### config.mk
export PLATFORM = ihp-sg13g2
export DESIGN_NAME = output_display_flat
export DESIGN_NICKNAME = d
export VERILOG_FILES = /design/src/rtl/output_display_if.sv /design/src/rtl/output_display.sv /design/src/flat_wrapper.sv
export SDC_FILE = /design/constraint.sdc
export NUM_CORES = 1
export LEC_CHECK = 0
export BUFFER_PORTS_ARGS = -buffer_cell sg13g2_buf_2
export CAP_MARGIN = 30
export CORE_MARGIN = 20
export CORE_UTILIZATION = 35
export DETAILED_ROUTE_END_ITERATION = 6
export PLACE_DENSITY_LB_ADDON = 0.05
export REMOVE_ABC_BUFFERS = 1
export SKIP_LAST_GASP = 1
export SLEW_MARGIN = 15
export SYNTH_ARGS = -nofsm -noshare
export SYNTH_HDL_FRONTEND = slang
export SYNTH_SLANG_ARGS = --single-unit
### constraint.sdc
create_clock -name clk -period 1.22 [get_ports clk]
set_input_delay 0.122 -clock clk [delete_from_list [all_inputs] [get_ports clk]]
set_output_delay 0.122 -clock clk [all_outputs]
set_load 0.02 [all_outputs]
### src/rtl/output_display_if.sv
// output_display_if: bus between the CPU output-register side and the display.
//
// Macro: none (the optional leading-zero blanking feature lives in output_display.sv).
//
// Signals:
//   oi           : output-register load strobe from control (master -> slave)
//   data_i[7:0]  : CPU bus byte (master -> slave)
//   sgn          : 1 = byte is two's complement, 0 = unsigned (master -> slave)
//   display_data : latched raw byte (slave -> master)
//   busy         : decimal conversion in progress (slave -> master)
//   seg[6:0]     : segments {g,f,e,d,c,b,a}, active-high (slave -> master)
//   dig[3:0]     : one-hot digit enable, [0]=ones .. [3]=sign (slave -> master)
//   dbg_state    : conversion FSM state, 0 = idle, 1 = converting (slave -> master)
//
// Handshake: oi is a valid-only strobe with no ready. A load is taken on
// every rising edge where oi=1, including while busy, in which case the new
// byte replaces the conversion in flight. busy is status only and never
// stalls the master.
interface output_display_if;
  logic       oi;
  logic [7:0] data_i;
  logic       sgn;
  logic [7:0] display_data;
  logic       busy;
  logic [6:0] seg;
  logic [3:0] dig;
  logic       dbg_state;

  modport master (
    output oi, data_i, sgn,
    input  display_data, busy, seg, dig, dbg_state
  );

  modport slave (
    input  oi, data_i, sgn,
    output display_data, busy, seg, dig, dbg_state
  );
endinterface

### src/rtl/output_display.sv
// output_display: latches the CPU output byte, converts it to sign + three
// decimal digits with a sequential double-dabble engine (one bit per clock),
// and drives a 4-digit multiplexed 7-segment display.
//
// Parameters:
//   SCAN_DIV : clock cycles each digit stays enabled (>= 2).
// Configuration macro:
//   DISPLAY_LZB_EN : when defined, leading zeros in hundreds/tens are blanked.
// Ports:
//   clk : system clock
//   clr : synchronous active-high reset
//   bus : output_display_if.slave (oi, data_i, sgn in; display_data, busy,
//         seg, dig, dbg_state out)
module output_display #(
  parameter int SCAN_DIV = 1024
) (
  input logic             clk,
  input logic             clr,
  output_display_if.slave bus
);

  localparam int PW = (SCAN_DIV > 2) ? $clog2(SCAN_DIV) : 1;
  localparam logic [PW-1:0] P_TERM = PW'(SCAN_DIV - 1);

  typedef enum logic {
    S_IDLE = 1'b0,
    S_CONV = 1'b1
  } state_t;

  state_t r_state;
  state_t w_next;

  logic [7:0]    r_disp_data;
  logic [7:0]    r_m;
  logic          r_n;
  logic [11:0]   r_bcd;
  logic [3:0]    r_step;
  logic [3:0]    r_h, r_t, r_o;
  logic          r_neg;
  logic [PW-1:0] r_presc;
  logic [1:0]    r_idx;

  logic [11:0]   w_bcd_adj;
  logic [11:0]   w_bcd_shift;
  logic [6:0]    w_seg;

  function automatic logic [6:0] f_seg7(input logic [3:0] v);
    case (v)
      4'd0:    f_seg7 = 7'h3F;
      4'd1:    f_seg7 = 7'h06;
      4'd2:    f_seg7 = 7'h5B;
      4'd3:    f_seg7 = 7'h4F;
      4'd4:    f_seg7 = 7'h66;
      4'd5:    f_seg7 = 7'h6D;
      4'd6:    f_seg7 = 7'h7D;
      4'd7:    f_seg7 = 7'h07;
      4'd8:    f_seg7 = 7'h7F;
      4'd9:    f_seg7 = 7'h6F;
      default: f_seg7 = 7'h00;
    endcase
  endfunction

  function automatic logic [3:0] f_adj(input logic [3:0] v);
    f_adj = (v >= 4'd5) ? v + 4'd3 : v;
  endfunction

  // FSM state register
  always_ff @(posedge clk) begin
    if (clr) r_state <= S_IDLE;
    else     r_state <= w_next;
  end

  // A load always (re)starts a conversion; the 8th iteration returns to idle.
  always_comb begin
    w_next = r_state;
    if (bus.oi)
      w_next = S_CONV;
    else if (r_state == S_CONV && r_step == 4'd7)
      w_next = S_IDLE;
  end

  // One double-dabble iteration: add 3 to nibbles >= 5, then shift in the
  // next magnitude bit (MSB first).
  always_comb begin
    w_bcd_adj   = {f_adj(r_bcd[11:8]), f_adj(r_bcd[7:4]), f_adj(r_bcd[3:0])};
    w_bcd_shift = {w_bcd_adj[10:0], r_m[7]};
  end

  always_ff @(posedge clk) begin
    if (clr) begin
      r_disp_data <= 8'h00;
      r_m         <= 8'h00;
      r_n         <= 1'b0;
      r_bcd       <= 12'h000;
      r_step      <= 4'd0;
      r_h         <= 4'd0;
      r_t         <= 4'd0;
      r_o         <= 4'd0;
      r_neg       <= 1'b0;
    end else if (bus.oi) begin
      r_disp_data <= bus.data_i;
      // Negating 0x80 in 8 bits yields 0x80, which read unsigned is 128.
      r_m         <= (bus.sgn && bus.data_i[7]) ? (~bus.data_i + 8'd1) : bus.data_i;
      r_n         <= bus.sgn && bus.data_i[7];
      r_bcd       <= 12'h000;
      r_step      <= 4'd0;
    end else if (r_state == S_CONV) begin
      r_bcd  <= w_bcd_shift;
      r_m    <= {r_m[6:0], 1'b0};
      r_step <= r_step + 4'd1;
      // Display registers only move here, so the panel never shows a
      // half-converted value.
      if (r_step == 4'd7) begin
        r_h   <= w_bcd_shift[11:8];
        r_t   <= w_bcd_shift[7:4];
        r_o   <= w_bcd_shift[3:0];
        r_neg <= r_n;
      end
    end
  end

  // Digit scan, free-running and independent of loads.
  always_ff @(posedge clk) begin
    if (clr) begin
      r_presc <= '0;
      r_idx   <= 2'd0;
    end else if (r_presc == P_TERM) begin
      r_presc <= '0;
      r_idx   <= r_idx + 2'd1;
    end else begin
      r_presc <= r_presc + 1'b1;
    end
  end

  always_comb begin
    w_seg = 7'h00;
    case (r_idx)
      2'd0: w_seg = f_seg7(r_o);
`ifdef DISPLAY_LZB_EN
      2'd1: w_seg = (r_h == 4'd0 && r_t == 4'd0) ? 7'h00 : f_seg7(r_t);
      2'd2: w_seg = (r_h == 4'd0) ? 7'h00 : f_seg7(r_h);
`else
      2'd1: w_seg = f_seg7(r_t);
      2'd2: w_seg = f_seg7(r_h);
`endif
      2'd3: w_seg = r_neg ? 7'h40 : 7'h00;
      default: w_seg = 7'h00;
    endcase
  end

  assign bus.display_data = r_disp_data;
  assign bus.busy         = (r_state == S_CONV);
  assign bus.dbg_state    = r_state;
  assign bus.seg          = w_seg;
  assign bus.dig          = 4'b0001 << r_idx;

endmodule
### src/flat_wrapper.sv
// flat-port wrapper written by rule: the top's interface ports become plain ports
module output_display_flat 
#(
  parameter int SCAN_DIV = 1024
)
  (clk, clr, bus_oi, bus_data_i, bus_sgn, bus_display_data, bus_busy, bus_seg, bus_dig, bus_dbg_state);
  output_display_if bus_i ();
  input logic clk;
  input logic clr;
  input wire logic [$bits(bus_i.oi)-1:0] bus_oi;
  input wire logic [$bits(bus_i.data_i)-1:0] bus_data_i;
  input wire logic [$bits(bus_i.sgn)-1:0] bus_sgn;
  output wire logic [$bits(bus_i.display_data)-1:0] bus_display_data;
  output wire logic [$bits(bus_i.busy)-1:0] bus_busy;
  output wire logic [$bits(bus_i.seg)-1:0] bus_seg;
  output wire logic [$bits(bus_i.dig)-1:0] bus_dig;
  output wire logic [$bits(bus_i.dbg_state)-1:0] bus_dbg_state;
  assign bus_i.oi = bus_oi;
  assign bus_i.data_i = bus_data_i;
  assign bus_i.sgn = bus_sgn;
  assign bus_display_data = bus_i.display_data;
  assign bus_busy = bus_i.busy;
  assign bus_seg = bus_i.seg;
  assign bus_dig = bus_i.dig;
  assign bus_dbg_state = bus_i.dbg_state;
  output_display #(.SCAN_DIV(SCAN_DIV)) u_core (.clk(clk), .clr(clr), .bus(bus_i));
endmodule
==> After elaboration in Yosys (flattened, before gate mapping) <==
Memory sizes are Yosys's and may differ from the RTL's. A register that Yosys moved wholly into a read port is not among the register bits.
Index checks and enable logic that the tools add are counted.
{ "word_totals": {"output_inout_bits": 21, "romBits": 336, "memories": 3, "elab_cells": 57, "input_bits": 12, "reg_bits": 59} }
{ "memory_table": {"columns": ["name", "depth", "width", "read_ports", "rd_clocked_by_memory_dff", "wr", "line_no", "text"], "rows": [
  ["(no name shown)", 16, 7, 1, 1, 0, "output_display.sv:48", "case (v)"],
  ["(no name shown)", 16, 7, 1, 1, 0, "output_display.sv:48", null],
  ["(no name shown)", 16, 7, 1, 1, 0, "output_display.sv:48", null]
]} }
{ "classes": {"n_addsub": 7, "n_lt_le_gt_ge": 3, "n_bitwise": 2, "shifts": 1, "reduce_logical": 8, "n_mux": 16, "n_eq_ne": 5} }
{ "ops": {"columns": ["op", "count"], "rows": [
  ["$mux W4", 8],
  ["$pmux W7 S4", 1],
  ["$mux W8", 3],
  ["$ge A4 B3 Y1 const B", 3],
  ["$add A10 B1 Y10 const B", 1],
  ["$eq A10 B10 Y1 const B", 1],
  ["$add A4 B2 Y4 const B", 2],
  ["$add A8 B1 Y8 const B", 1],
  ["$not A8 Y8", 1],
  ["$mux W7", 1],
  ["$add A4 B1 Y4 const B", 1],
  ["$eq A2 B2 Y1 const B", 2],
  ["$eq A4 B3 Y1 const B", 1],
  ["$reduce_bool A2 Y1", 2],
  ["$reduce_or A2 Y1", 2],
  ["$shl A1 B2 Y4 const A", 1],
  ["$add A3 B2 Y3 const B", 1],
  ["$mux W3", 1],
  ["$reduce_and A3 Y1", 1],
  ["$add A2 B1 Y2 const B", 1],
  ["$eq A2 B1 Y1 const B", 1],
  ["$logic_and A1 B1 Y1", 2],
  ["$logic_not A2 Y1", 1],
  ["$mux W1", 2],
  ["$not A1 Y1", 1]
]} }

==> Logic depth before layout (Yosys ltp) <==
Gate-level depths: netlist of run 1.
{ "depth": {"word_depth": 4, "depth_mapped": 10, "depth_no_buf": 7} }

==> Worst setup path after synthesis of run 1 <==
Ideal clock, no wire load.
{ "synth_path": {"kind": "register to register", "start": "reg u_core.r_step[1]", "end": "reg with a tool-made name", "path_slack_ps": -104, "path_stages_with_launch": 9, "t_arrival_ps": 1186, "setup_ps": 138, "n_path_buf": 2, "path_cell_list": "dfrbpq_1 -> nand2_1 -> nor3_2 -> buf_8 -> mux2_1 -> and2_1 -> buf_4 -> a21o_1 -> a221oi_1"} }
{ "synth_rtl": {"columns": ["item", "line_no", "text"], "rows": [
  ["from (decl)", "output_display.sv:37", "logic [3:0] r_step;"],
  ["from (signal assigned)", "output_display.sv:110", "r_step <= r_step + 4'd1;"]
]} }

==> results of run 1 <==
==> what timing repair did <==
| action | CTS | global route |
|---|---|---|
| hold endpoints to repair | 1 | 0 |
| pin swaps | 13 | 25 |
| setup buffers | 12 | 11 |
| setup endpoints to repair | 31 | 41 |
| gates resized for setup | 19 | 32 |
| hold buffers | 1 | 0 |
==> cells in the mapped netlist, drive strengths merged (9+ instances only) <==
cell type  number
dfrbpq         80
inv            20
a221oi          9
nand3          12
nor2b          18
xor2           13
mux2           18
o21ai          25
buf            29
xnor2          14
nand2          52
nor3           18
a21oi          39
nor2           74
==> area by class of cell <==
cell class | count | area (um2)
Fill cell | 1290 | 11100
Timing Repair Buffer | 144 | 1300
Sequential cell | 80 | 3920
Multi-Input combinational cell | 332 | 3420
Tie cell | 80 | 581
Clock buffer | 17 | 749
Inverter | 20 | 132
==> power by group through the flow <==
stage               clock network, mW  logic (mW)  registers, mW
floorplan                           0       0.131           3.60
global placement                    0       0.254           3.58
detailed placement                  0       0.254           3.58
CTS                              2.86       0.258           3.55
global route                     2.97       0.295           3.56
finish                           2.79       0.258           3.55
==> worst max-delay path: stages (launching register included) <==
cell and delay [ns]:
dfrbpq_1 0.17, nand2b_2 0.12, nor3_2 0.15, buf_8 0.13
mux2_1 0.18, nor4_2 0.17, xnor2_1 0.13, mux2_1 0.11
==> kinds of logic (layout without fill, tap and decap cells) <==
group                     count (synthesis)  in the layout
muxes                                    19             19
DFF                                      80             80
and+or+nand+nor                         203            203
buffers and inverters                    49            181
xor gates and xnor gates                 27             27
other                                     1             80
AOI/OAI and AO/OA                        83             83
==> metrics by stage <==
| step | hold slack [ns] | power [mW] | util, % |
|---|---|---|---|
| floorplan | 0.175 | 3.73 | - |
| global placement | 0.293 | 3.83 | 42.3 |
| detailed placement | 0.297 | 3.84 | 42.3 |
| CTS | 0.00538 | 6.67 | 46.7 |
| global route | 0.00361 | 6.82 | 47.8 |
| finish | 0.0119 | 6.60 | 47.8 |
==> worst max-delay path by stage <==
stage / startpoint / to / slack, ns / depth (start not counted)
global placement: u_core.r_step[3]$_SDFFE_PP0P_ / flop / -0.08 / 7
global route: u_core.r_step[3]$_SDFFE_PP0P_ / flop / -0.16 / 8
finish: u_core.r_step[3]$_SDFFE_PP0P_ / flop / -0.03 / 7
CTS: u_core.r_step[3]$_SDFFE_PP0P_ / flop / -0.05 / 7
detailed placement: u_core.r_step[2]$_SDFFE_PP0P_ / flop / -0.10 / 7
floorplan: u_core.bus.busy$_SDFFE_PP0P_ / flop / -0.58 / 7
==> layer usage <==
layer / global-route usage [%] / routed length, um
Metal2: 13.0 / 7160
Metal3: 8.72 / 5890
Metal4: 0 / 43
Metal5: 0 / 0
==> flow_metrics.tcl, run 1 <==
set metrics [dict create \
    outcome "finished with violations" \
    violations "fanout limit, setup timing" \
    power_density_nw_per_um2 653 \
    ir_worst_vdd_mv 11.9 \
    setup_viol 9 \
    overflow 0 \
    synth_comb_area_leader "simple AND/OR/NAND/NOR gates" \
    clockRootBuffer "buf_8" \
    synth_largest_area_cell "dfrbpq_1" \
    dpl.cell_count 636 \
    clockPowerShare_pct 42.2 \
    die_h_um 188 \
    reg2reg_depth 7 \
    maxSlewViolCount 0 \
    regToRegStartpoint "u_core.r_step[3]$_SDFFE_PP0P_" \
    swShare_pct 15.3 \
    post-route-min-period_ns 1.25 \
    dp_hpwl_mm 10.0 \
    cts_htree_levels 4 \
    drv_fanout 1 \
    synth-xor-area-share_pct 5.13 \
    drtAntennaViolNets 0 \
    holdCritPathClass "in -> reg" \
    nWellTaps 0 \
    end_kind "flop" \
    gr-usage-all-layers_pct 5.31 \
    post-place-ws_ns -0.102 \
    fmax_mhz 797 \
    slew-limit-headroom_pct 92.0 \
    via_per_inst 5.08 \
    hold_path.startpoint "bus_data_i[5]" \
    avgSynthCellArea_um2 16.5 \
    diodes 0 \
    critPathKind "reg -> reg" \
    post-route-cell-area_um2 10100 \
    drive_gt1_share_pct 18.0 \
    drc_errors 0 \
    cts_sinks 80 \
    synth_top_area_share_pct 51.3 \
    grt_pass1_vias 3674 \
    dr.pass1.iters 4 \
    clk_pin_slew_ns 0.03 \
    std_cell_rows 38 \
    num-nets-final 687 \
    netlist_instances 462 \
    cts_buffers 17 \
    synth_compound_area_share_pct 10.9 \
    synth_top_flop_cell "dfrbpq_1" \
    grt_pass1_wl_mm 21.6 \
    mostFrequentLayoutCells "85 x buf_1, 80 x tiehi, 79 x dfrbpq_1" \
    dpl-instance-area_um2 8960 \
    clockBufferDepth 2 \
    pin_count 33 \
    die-width_um 188 \
    p_seq_share_pct 53.8 \
    netlist_area_um2 7640 \
    routed_wl_mm 13.1 \
    reg2reg_slack_ns -0.03 \
    p_comb_share_pct 3.9 \
    crit_fanout 8 \
    timing.setup.tns_ns -0.177 \
    dr_total_vias 3417 \
    wl_per_cell_um 19.5 \
    syn2layout_area_growth_pct 32.2 \
    drt-initial-drc-count 91 \
    rsz0062_at_grt "true" \
    mostFrequentLayoutCell "buf_1" \
    ys_seq_area_share_pct 51.3 \
    synth_area_leaders "dfrbpq_1 51%, nor2_1 6.8%, a21oi_1 4.6%" \
    fin_worst_skew_ns 0.00479 \
    yosys-mux-area-fraction_pct 4.79 \
    port_buffers 32 \
    arrival_ns 1.44 \
    start_kind "flop" \
    yosysWarnings 1 \
    synth_cell_type_count 39 \
    clk_latency_ns 0.30 \
    hold-path-endpoint "u_core.bus.display_data[5]$_SDFFE_PP0P_" \
    p_switching_mw 1.01 \
    start_util_pct 36.1 \
    grt_max_degree 17 \
    min_path_cells 3 \
    coreArea_um2 21200 \
    drv_cap 0 \
    grt_antenna_before_repair 0 \
    finalCritPeriodShare_pct 103 \
    cts_tree "built" \
    p_leak_nw 741 \
    die-area_um2 35300 \
    worst_pin_slew_ns 0.200 \
    gp_congestion 0.524 \
    fin_cells 673 \
    timing.final.ws_setup_ns -0.0349 \
    synth-simple-area-share_pct 22.4 \
    yosys_register_bits 80 \
    hold_viol 0 \
    worstPathRequired_ns 1.40 \
    p_int_mw 5.59 \
]
No activity file was read; power rests on OpenSTA's default activity.
==> run 2, diff against run 1 <==
CORE_UTILIZATION = 54   (was 35)
==> run 2 against run 1 <==
  * The run still ends with fanout limit, setup timing unresolved
  * Sequential power about the same
  * Die area shrank 28%
  * Clock power shrank 41%
  * Sequential share of layout area up 0.65 points
  * Highest routed layer unchanged
==> flow_metrics.tcl, run 2 (synthesized netlist as in run 1, its figures left out) <==
set metrics [dict create \
    outcome "finished with violations" \
    violations "fanout limit, setup timing" \
    cts_htree_levels 4 \
    timing.final.ws_setup_ns -0.122 \
    start_kind "flop" \
    ir_worst_vdd_mv 15.9 \
    std_cell_rows 30 \
    start_util_pct 56.9 \
    power_mw 5.47 \
    p_leak_nw 275 \
    clockBufferDepth 2 \
    p_comb_share_pct 4.9 \
    mostFrequentLayoutCells "105 x buf_1, 80 x tiehi, 75 x dfrbpq_1" \
    cts_sinks 80 \
    drive_gt1_share_pct 17.7 \
    critPathKind "reg -> reg" \
    wl_metal3_mm 5.35 \
    clk_pin_slew_ns 0.03 \
    num-nets-final 708 \
    maxSlewViolCount 0 \
    dr_total_vias 3635 \
    syn2layout_area_growth_pct 30.3 \
    power_density_nw_per_um2 549 \
    overflow 0 \
    routed_wl_mm 13.2 \
    gp_congestion 0.542 \
    drt-initial-drc-count 146 \
    rsz0062_at_grt "true" \
    setup_viol 22 \
    drtAntennaViolNets 0 \
    hold_viol 0 \
    worst_pin_slew_ns 0.254 \
    die-area_um2 25300 \
    p_switching_uw 843 \
    dr.pass1.iters 4 \
    wl_per_cell_um 19.0 \
    port_buffers 32 \
    post-route-min-period_ns 1.34 \
    finalCritPeriodShare_pct 110 \
    drv_fanout 1 \
    drc_errors 0 \
    swShare_pct 15.4 \
    mostFrequentLayoutCell "buf_1" \
    drv_cap 0 \
    grt_pass1_wl_mm 20.8 \
    fmax_mhz 745 \
    clk_latency_ns 0.33 \
    nWellTaps 0 \
    grt_pass1_vias 3643 \
    fin_worst_skew_ns 0.00493 \
    die-width_um 159 \
    end_kind "flop" \
    holdCritPathClass "in -> reg" \
    pin_count 33 \
    via_per_inst 5.24 \
    clockPowerShare_pct 30.1 \
    cts_tree "built" \
    grt_antenna_before_repair 0 \
    grt_max_degree 17 \
    worstPathRequired_ns 1.43 \
    post-place-ws_ns -0.113 \
    diodes 0 \
    crit_fanout 7 \
    p_seq_share_pct 65.0 \
    wl_metal2_mm 7.54 \
    coreArea_um2 13400 \
    clockRootBuffer "buf_4" \
    gr-usage-all-layers_pct 7.01 \
    dp_hpwl_mm 9.60 \
    arrival_ns 1.56 \
    p_int_mw 4.62 \
    die_h_um 159 \
    slew-limit-headroom_pct 89.9 \
    route.metal4.wl_um 311 \
    cts_buffers 17 \
]
[run 2: cell count changes in the layout (fill, tap and decap cells not counted), sizes merged]
cell	before	now
dlygate4sd3	1	9
buf	160	173
[run 2: worst paths after layout]
kind                                              endpoint  cells past startpoint                     startpoint  slack [ns]
worst max-delay path                                  flop                      7  u_core.r_step[3]$_SDFFE_PP0P_       -0.12
worst min-delay path            u_core.r_m[7]$_SDFFE_PP0P_                      4                        bus_sgn        0.08
worst max register to register                        flop                      7  u_core.r_step[3]$_SDFFE_PP0P_       -0.12
worst min register to register  u_core.r_m[0]$_SDFFE_PP0P_                      2     u_core.r_m[0]$_SDFFE_PP0P_        0.30
[run 2: layout make-up]
type                            count  area [um2]
Clock buffer                       17         392
Sequential cell                    80        3930
Fill cell                         627        3490
Multi-Input combinational cell    332        3440
Tie cell                           80         581
Timing Repair Buffer              165        1490
Inverter                           20         132
[run 2: power by group through the flow]
stage | Combinational (mW) | Sequential, mW | Clock, mW
6_report | 0.270 | 3.55 | 1.64
5_1_grt | 0.304 | 3.55 | 1.77
4_1_cts | 0.264 | 3.55 | 1.69
3_5_place_dp | 0.245 | 3.58 | 0
3_3_place_gp | 0.242 | 3.58 | 0
2_1_floorplan | 0.131 | 3.60 | 0
[run 2: per-layer routing]
metal	vias to the layer above	GRT usage, %	share of wire, %
Metal2	1576	18.3	57
Metal4	0	0	2.4
Metal5	-	0	0
Metal3	63	10.7	41
Metal1	1996	-	-
[run 2: worst max-delay path: stages (launching register included)]
cell,delay [ns]
dfrbpq_1,0.18
nand2b_2,0.11
nor3_2,0.15
buf_8,0.14
mux2_1,0.19
nor4_2,0.21
xnor2_1,0.13
mux2_1,0.11
[run 2: repair_timing]
action	4_1_cts	5_1_grt
endpoints found under the setup margin	28	43
hold endpoints to repair	9	0
hold buffers	9	0
pin swaps	13	27
setup buffers	4	30
gates resized for setup	17	40
[run 2: through the flow]
stage	std cells	instance area, um2	hold WS (ns)	TNS [ns]	utilization [%]
after floorplan	512	7920	0.175	-14.27	-
after global placement	634	8910	0.288	-0.730	66.2
after detailed placement	634	8910	0.291	-1.58	66.2
after CTS	664	9560	0.0604	-1.33	71.1
after global routing	694	9960	0.0569	-3.56	74.1
final	694	9960	0.0765	-1.54	74.1
